**src/rtl/alu_operand_stage.sv**
```systemverilog
// ID/EX pipeline register with MEM/WB operand forwarding feeding the ALU.
// Supports stall (hold, with WB refresh of captured operands) and flush (bubble).
module alu_operand_stage #(
    parameter int XLEN  = 32,
    parameter int REGW  = 5,
    parameter int CTRLW = 4
) (
    input  logic             clk,
    input  logic             reset,
    input  logic             Stall,
    input  logic             Flush,
    input  logic             IdValid,
    input  logic [XLEN-1:0]  IdRs1Data,
    input  logic [XLEN-1:0]  IdRs2Data,
    input  logic [XLEN-1:0]  IdImm,
    input  logic [REGW-1:0]  IdRs1,
    input  logic [REGW-1:0]  IdRs2,
    input  logic [REGW-1:0]  IdRd,
    input  logic             IdALUSrcB,
    input  logic [CTRLW-1:0] IdALUControl,
    input  logic             IdRegWrite,
    input  logic             MemRegWrite,
    input  logic [REGW-1:0]  MemRd,
    input  logic [XLEN-1:0]  MemALUResult,
    input  logic             WbRegWrite,
    input  logic [REGW-1:0]  WbRd,
    input  logic [XLEN-1:0]  WbResult,
    output logic [XLEN-1:0]  SrcA,
    output logic [XLEN-1:0]  SrcB,
    output logic [CTRLW-1:0] ALUControl,
    output logic [XLEN-1:0]  ExStoreData,
    output logic [REGW-1:0]  ExRd,
    output logic             ExRegWrite,
    output logic             ExValid,
    output logic [1:0]       ForwardA,
    output logic [1:0]       ForwardB
);

    localparam logic [1:0] FWD_REG = 2'b00;
    localparam logic [1:0] FWD_WB  = 2'b01;
    localparam logic [1:0] FWD_MEM = 2'b10;

    typedef struct packed {
        logic [XLEN-1:0]  rs1_data;
        logic [XLEN-1:0]  rs2_data;
        logic [XLEN-1:0]  imm;
        logic [REGW-1:0]  rs1;
        logic [REGW-1:0]  rs2;
        logic [REGW-1:0]  rd;
        logic             alu_src_b;
        logic [CTRLW-1:0] alu_control;
        logic             reg_write;
        logic             valid;
    } ex_state_t;

    ex_state_t ex_d, ex_q;

    always_comb begin
        ex_d = ex_q;
        if (Flush) begin
            ex_d = '0;
        end else if (Stall) begin
            // A result retiring from WB while we hold would otherwise be lost.
            if (WbRegWrite && (WbRd != '0) && (WbRd == ex_q.rs1))
                ex_d.rs1_data = WbResult;
            if (WbRegWrite && (WbRd != '0) && (WbRd == ex_q.rs2))
                ex_d.rs2_data = WbResult;
        end else begin
            ex_d.rs1_data    = IdRs1Data;
            ex_d.rs2_data    = IdRs2Data;
            ex_d.imm         = IdImm;
            ex_d.rs1         = IdRs1;
            ex_d.rs2         = IdRs2;
            ex_d.rd          = IdRd;
            ex_d.alu_src_b   = IdALUSrcB;
            ex_d.alu_control = IdALUControl;
            ex_d.reg_write   = IdRegWrite & IdValid;
            ex_d.valid       = IdValid;
        end
    end

    always_ff @(posedge clk) begin
        if (reset) ex_q <= '0;
        else       ex_q <= ex_d;
    end

    function automatic logic [1:0] fwd_sel(input logic [REGW-1:0] src);
        if (src == '0)                        return FWD_REG;
        else if (MemRegWrite && MemRd == src) return FWD_MEM;
        else if (WbRegWrite && WbRd == src)   return FWD_WB;
        else                                  return FWD_REG;
    endfunction

    logic [XLEN-1:0] fwd_rs1, fwd_rs2;

    always_comb begin
        ForwardA = fwd_sel(ex_q.rs1);
        ForwardB = fwd_sel(ex_q.rs2);
        case (ForwardA)
            FWD_MEM: fwd_rs1 = MemALUResult;
            FWD_WB:  fwd_rs1 = WbResult;
            default: fwd_rs1 = ex_q.rs1_data;
        endcase
        case (ForwardB)
            FWD_MEM: fwd_rs2 = MemALUResult;
            FWD_WB:  fwd_rs2 = WbResult;
            default: fwd_rs2 = ex_q.rs2_data;
        endcase
    end

    assign SrcA        = fwd_rs1;
    assign ExStoreData = fwd_rs2;
    assign SrcB        = ex_q.alu_src_b ? ex_q.imm : fwd_rs2;
    assign ALUControl  = ex_q.alu_control;
    assign ExRd        = ex_q.rd;
    assign ExRegWrite  = ex_q.reg_write;
    assign ExValid     = ex_q.valid;

endmodule

```
**config.mk**
```make
export PLATFORM = asap7
export DESIGN_NAME = alu_operand_stage
export DESIGN_NICKNAME = d
export VERILOG_FILES = /design/src/rtl/alu_operand_stage.sv
export SDC_FILE = /design/constraint.sdc
export NUM_CORES = 1
export LEC_CHECK = 0
export ABC_AREA = 1
export BUFFER_PORTS_ARGS = -buffer_cell BUFx2_ASAP7_75t_R
export CAP_MARGIN = 20
export CORE_MARGIN = 1
export CORE_UTILIZATION = 50
export CORNER = TC
export CTS_CLUSTER_SIZE = 20
export DETAILED_ROUTE_END_ITERATION = 7
export PLACE_DENSITY = 0.79
export SLEW_MARGIN = 20
export SYNTH_ARGS = -nofsm -noshare
export SYNTH_HDL_FRONTEND = slang
export SYNTH_SLANG_ARGS = --single-unit
```
**constraint.sdc**
```tcl
# times in ps, capacitances in fF
create_clock -name clk -period 470 [get_ports clk]
set_clock_uncertainty 15 [all_clocks]
set_input_delay 70.5 -clock clk [delete_from_list [all_inputs] [get_ports clk]]
set_output_delay 70.5 -clock clk [all_outputs]
set_load 1 [all_outputs]
```
After elaboration in Yosys (flattened, before gate mapping)
Cells that the tools add are included.
- register bits: 118
- bits in latches: 0
- RAM bits: 0
- bits in read-only memories: 0
- bits of input ports: 198
- output and inout port bits: 111
- memories: 0
- add/subtract/negate cells: 0
- multiply operators: 0
- divide/modulo/power cells: 0
- magnitude comparators: 0
- equality and inequality tests: 10
- shifts and indexed selects: 0
- muxes and demuxes: 12
- bitwise logic cells: 1
- reduce and logical (&&, ||, !) cells: 11
- operators with widths (kind ; number):
    case mux 32 bit (2 select lines) ; 2
    two-way mux 32 bit ; 3
    two-way mux 64 bit ; 1
    == test 5 bit ; 4
    zero test 5 bit ; 2
    two-way mux 2 bit ; 4
    logical AND 1 bit ; 7
    nonzero test 5 bit ; 1
    == test 2 x 1 -> 1 bit, second input constant ; 2
    == test 2 bit, second input constant ; 2
    != test 2 x 1 -> 1 bit, second input constant ; 2
    two-way mux 1 bit ; 2
    OR reduction 2 bit ; 1
    AND 1 bit ; 1

Longest topological paths before layout
- word-level depth: 8
- gate-level depth with buffers: 10
- mapped depth without buffers: 9

Worst setup path before layout
OpenSTA, ideal clock, no wires.
- kind: reg2out
- start: register ex_q[12] in the netlist's numbering
- end: output port SrcB[11]
- data arrival time: 280.0 ps
- required time: 384.5 ps
- path slack: 104.5 ps
- cell stages (with the launch flop): 10
- path buffers: 1
- cells stage by stage: DFFHQNx1 XOR2x2 NAND2x1 NOR2x1 NAND2x2 OAI21x1 BUFx3 NOR2x1 OAI21x1 NAND2x1
- word-level cells in the longest chain between the ends: 8
- elaborated cells on any way between the ends: 12
- ends and longest elaborated chain (element ; line ; RTL):
    start: declaration ; 56 ; ex_state_t ex_d, ex_q;
    start signal: assignment ; 83 ; if (reset) ex_q <= '0;
    start signal: assignment ; 84 ; else ex_q <= ex_d;
    == test 5 bit ; 90 ; else if (WbRegWrite && WbRd == src) return FWD_WB;
    logical AND 1 bit ; 90 ;
    two-way mux 1 bit ; 90 ;
    two-way mux 2 bit ; 89 ; else if (MemRegWrite && MemRd == src) return FWD_MEM;
    two-way mux 2 bit * ; 88 ; if (src == '0) return FWD_REG;
    == test 2 x 1 -> 1 bit / == test 2 bit (equally long branches) ; 104 ; case (ForwardB)
    case mux 32 bit (2 select lines) * ; 104 ;
    two-way mux 32 bit * ; 113 ; assign SrcB = ex_q.alu_src_b ? ex_q.imm : fwd_rs2;
    end: declaration ; 29 ; output logic [XLEN-1:0] SrcB,
Mark *: on every way between the ends. The rest lies on a longest branch, timed or not.

Worst setup path in the final report
- start: register ex_q[12] in the netlist's numbering
- end: output port SrcB[17]
Same word-level chain as after synthesis.

==> results.md <==
Timing:
- Counting I/O delays and the setup requirement, the final critical path takes 477 ps.
- In the finished design, the share of the clock period the worst path needs comes to 1.02.
- The worst slew slack as a fraction of its limit is 0.313.
- Derived from the worst setup path, the maximum achievable clock frequency is 2100 MHz.
- For the pin with the worst max-slew slack, the measured transition is 220 ps.
- Across all hold checks on the routed design, the worst slack comes to 7.51 ps.
- Setup repair after global routing could not meet its margin everywhere.
- Setup violations remaining at the end of the flow were counted as 30.
- Once routing completed, OpenROAD measured the worst setup slack at -7.10 ps.
- The total negative slack for setup checks is -94.3 ps.
- The final count of pins violating max slew came to 0.
- The final number of hold-violating endpoints is 0.

Drt:
- The remaining design rule violation count is 0.
- The detailed router put a total of 1.33 mm of wire on M2.
- The via total after detailed routing is 11.8k.
- The overall routed net length is 3.93 mm.
- In the detailed route, the total length drawn on M3 is 1.83 mm.
- Dividing the detail-routed wire length by the instance count gives 2.48 um.
- The M4 wire length is 584 um.
- After the first detailed-routing iteration, the DRC count stood at 208.
- The first TritonRoute pass finished after 6 iterations.
- The number of nets still failing antenna checks after routing is 0.
- The post-detailed-route via-to-cell ratio is 7.40.

Global routing:
- Entering global routing, the biggest net connects 95 pins.
- The first global-routing pass estimated 5.52 mm of wire.
- For this run, the total global-route usage over all layers was measured as 0.128.
- The number of global-route vias before repair came to 10.6k.
- The global route total overflow is 0.

Worst hold path:
- The hold path startpoint is IdImm[9].
- The path with the worst hold slack has its endpoint at ex_q[31]$_SDFFE_PP0N_.
- The worst hold path was traced through 2 stages.
- The tightest min-delay check is of the primary input to flop type.

Critical path:
- In this run the worst setup path begins at ex_q[12]$_SDFFE_PP0N_.
- For the worst setup path, the data arrival time is 392 ps.
- The setup slack of the most critical reg-to-reg path is 94 ps.
- The worst register-to-register path begins at ex_q[19]$_SDFFE_PP0N_.
- The startpoint type of the worst setup path is a flop.
- At the worst endpoint, the required time is 385 ps.
- The number of buffers and inverters on the critical path is 3.
- The count of cells along the worst register-to-register path is 10.
- The kind of capture point of the worst setup path is a primary output.
- For this design, the slowest cell found on the critical path is DFFHQNx2_ASAP7_75t_R.
- On the worst path, the slowest cell contributes a delay of 75 ps.
- Along the worst path, the maximum fanout reaches 6.
- Traced cell by cell, the critical path runs through XOR2x2 > NAND2x1 > NOR2x1 > NAND2x2 > OAI21x1 > BUFx6f > BUFx12f > NOR2x2 > OAI21x1 > NAND2x1 > BUFx3.
- The worst setup path is of the flop to primary output kind.
- The cell family contributing the most delay on the critical path is simple AND/OR/NAND/NOR gates.
- The worst register-to-register path ends at ex_q[98]$_SDFFE_PP0P_.

Floorplan:
- The initial utilization of the core area, before any placement, comes to 0.512.
- The die width is 18.3 um.
- The core region is 258 sq um.
- After floorplanning, the core was divided into 59 placement rows.
- The die covers 334 sq um.
- In this run the count of I/O pins placed on the die edge is 309.
- The die outline height is 18.3 um.

Logic synthesis:
- The post-synth design cell area is 132 sq um.
- Of the synthesized area, sequential elements account for 0.260.
- The synthesized design contains 118 register bits.
- The synthesized netlist contains 29 unique library cells.
- The number of synthesis warnings is 1.
- The number of nets in the synthesized netlist is 1318.
- The share of flip-flops with an asynchronous set or reset is 0.
- The main flop type after synthesis is DFFHQNx1_ASAP7_75t_R.
- Synthesis handed over a netlist of 1120 instances.
- Dividing the synthesized area by the synthesized cell count gives 0.118 sq um.

Layout:
- The count of non-filler cells in the finished layout is 1589.
- The share of cells above drive strength 1 is 0.494.
- The net count of the finished layout is 1656.
- The sequential cell area in the final layout is 34.5 sq um.
- The end-of-flow core utilization is 0.684.
- The filler cell count in the final layout is 1291.
- The final non-filler cell area is 177 sq um.
- In the final layout, the multi-input gates occupy 90.9 sq um.
- The total inserted antenna cells is 0.
- The area growth from synthesis to layout is 33.5%.

Power and ir drop:
- The ratio of total power to cell area is 5110 mW/mm^2.
- Power comes to 902 uW.
- The maximum resistive drop on vdd is 2530 uV.
- The leakage power is 189 nW.

Placed design:
- The number of placed instances with taps included is 1472.
- The post-placement worst setup slack is 60.7 ps.
- Detailed placement finished with a half-perimeter wire length of 2.54 mm.
- The post-detailed-placement cell area is 153 sq um.
- The congestion estimate from routability-driven global placement came to 0.562.
- Buffers placed on the I/O ports in this run total 308.

Clocking:
- The CTS buffer count is 17.
- The root buffer cell chosen for the clock tree is BUFx4_ASAP7_75t_R.
- The CTS tree is built.
- The clock drives 118 sinks.
- Clock latency on the worst-skew pair, taken at its later pin, is 84 ps.
- The clock-pin slew reported for the worst setup and hold paths after clock tree synthesis is 16 ps.
- In this run the deepest clock path goes through 2 buffers.
- The depth of the CTS H-tree is 4.

Status:
- The flow ran to the end, but the final reports show violations.
- The checks that failed: setup timing.

Job:
- The tool flagged a number of max-cap violations equal to 0.
Yosys cell counts, drive strengths merged, types with 34 or more instances:
cell / number / share of area
AND2: 69 / 0.046
AND3: 36 / 0.024
AO21: 66 / 0.044
AOI21: 64 / 0.056
BUF: 99 / 0.058
DFFHQN: 118 / 0.26
INV: 88 / 0.030
NAND2: 216 / 0.14
NAND3: 98 / 0.12
NOR2: 48 / 0.033
OA21: 54 / 0.042
OA211: 42 / 0.037
OAI21: 34 / 0.030
layout make-up:
cell class	count	area share
Sequential cell	118	0.195
Tap cell	118	0.0195
Clock inverter	7	0.00330
Multi-Input combinational cell	815	0.515
Clock buffer	25	0.0301
Inverter	88	0.0235
Timing Repair Buffer	418	0.214
state kept, by name (all words and copies together) (netlist names):
signal,cells
ExRegWrite,1
ExValid,1
ex_q,107
ALUControl,4
ExRd,5
cells by family after synthesis:
kind of cell,Yosys count,share of synthesized area
AO/OA/AOI/OAI,294,0.239
XOR/XNOR,20,0.0243
buffers and inverters,187,0.0872
flip-flops,118,0.260
AND/OR/NAND/NOR,501,0.389
worst max-delay path by stage:
stage                                 end  slack, ps  cells after the start
after global routing             SrcB[13]        -21                     11
after floorplan                  SrcB[11]        104                      9
after CTS                        SrcB[16]         -3                      9
final                            SrcB[17]         -7                     11
after detailed placement  ExStoreData[13]         61                      9
after global placement           SrcB[13]         62                     10
metal layers:
layer  vias to the layer above  part of all wire  global-route usage
M7                           -                 0                   0
M6                           0                 0                   0
M5                           0             0.046              0.0455
M4                         195              0.15              0.0545
M3                        1033              0.47               0.240
M2                        6153              0.34               0.287
M1                        4379                 -                   -
repair_timing:
action | in CTS | in global routing
setup buffers | 11 | 15
setup endpoints to repair | 96 | 96
pin swaps | 10 | 57
hold buffers | 1 | 40
hold endpoints to repair | 1 | 40
gates resized for setup | 53 | 138
cloned | 4 | 12
power by group:
group,internal [mW],switching (mW),leakage [nW]
sequential,0.312,0.00704,26.6
combinational,0.0969,0.105,154
clock,0.241,0.140,8.63
total,0.650,0.252,189
cell usage in the layout (no fill, tap or decap), types with 2 or more instances in the layout:
master,synthesis,layout
AND2x2_ASAP7_75t_R,69,62
AND2x4_ASAP7_75t_R,0,7
AND3x1_ASAP7_75t_R,36,34
AND3x4_ASAP7_75t_R,0,2
AO21x1_ASAP7_75t_R,66,66
AO32x1_ASAP7_75t_R,32,32
AOI21x1_ASAP7_75t_R,64,64
BUFx10_ASAP7_75t_R,0,18
BUFx12f_ASAP7_75t_R,0,20
BUFx16f_ASAP7_75t_R,0,5
BUFx2_ASAP7_75t_R,81,317
BUFx24_ASAP7_75t_R,0,3
BUFx3_ASAP7_75t_R,14,58
BUFx4_ASAP7_75t_R,0,3
BUFx4f_ASAP7_75t_R,1,3
BUFx6f_ASAP7_75t_R,1,15
DFFHQNx1_ASAP7_75t_R,118,112
DFFHQNx2_ASAP7_75t_R,0,6
INVx1_ASAP7_75t_R,84,79
INVx2_ASAP7_75t_R,4,6
INVx3_ASAP7_75t_R,0,5
INVx6_ASAP7_75t_R,0,2
NAND2x1_ASAP7_75t_R,214,210
NAND2x2_ASAP7_75t_R,2,6
NAND3x1_ASAP7_75t_R,97,73
NAND3x2_ASAP7_75t_R,1,25
NOR2x1_ASAP7_75t_R,46,37
NOR2x2_ASAP7_75t_R,2,11
OA211x2_ASAP7_75t_R,42,42
OA21x2_ASAP7_75t_R,54,54
OAI21x1_ASAP7_75t_R,34,34
OR2x2_ASAP7_75t_R,32,32
XNOR2x2_ASAP7_75t_R,9,9
XOR2x2_ASAP7_75t_R,11,11
Power figures use the tool's default switching activity.
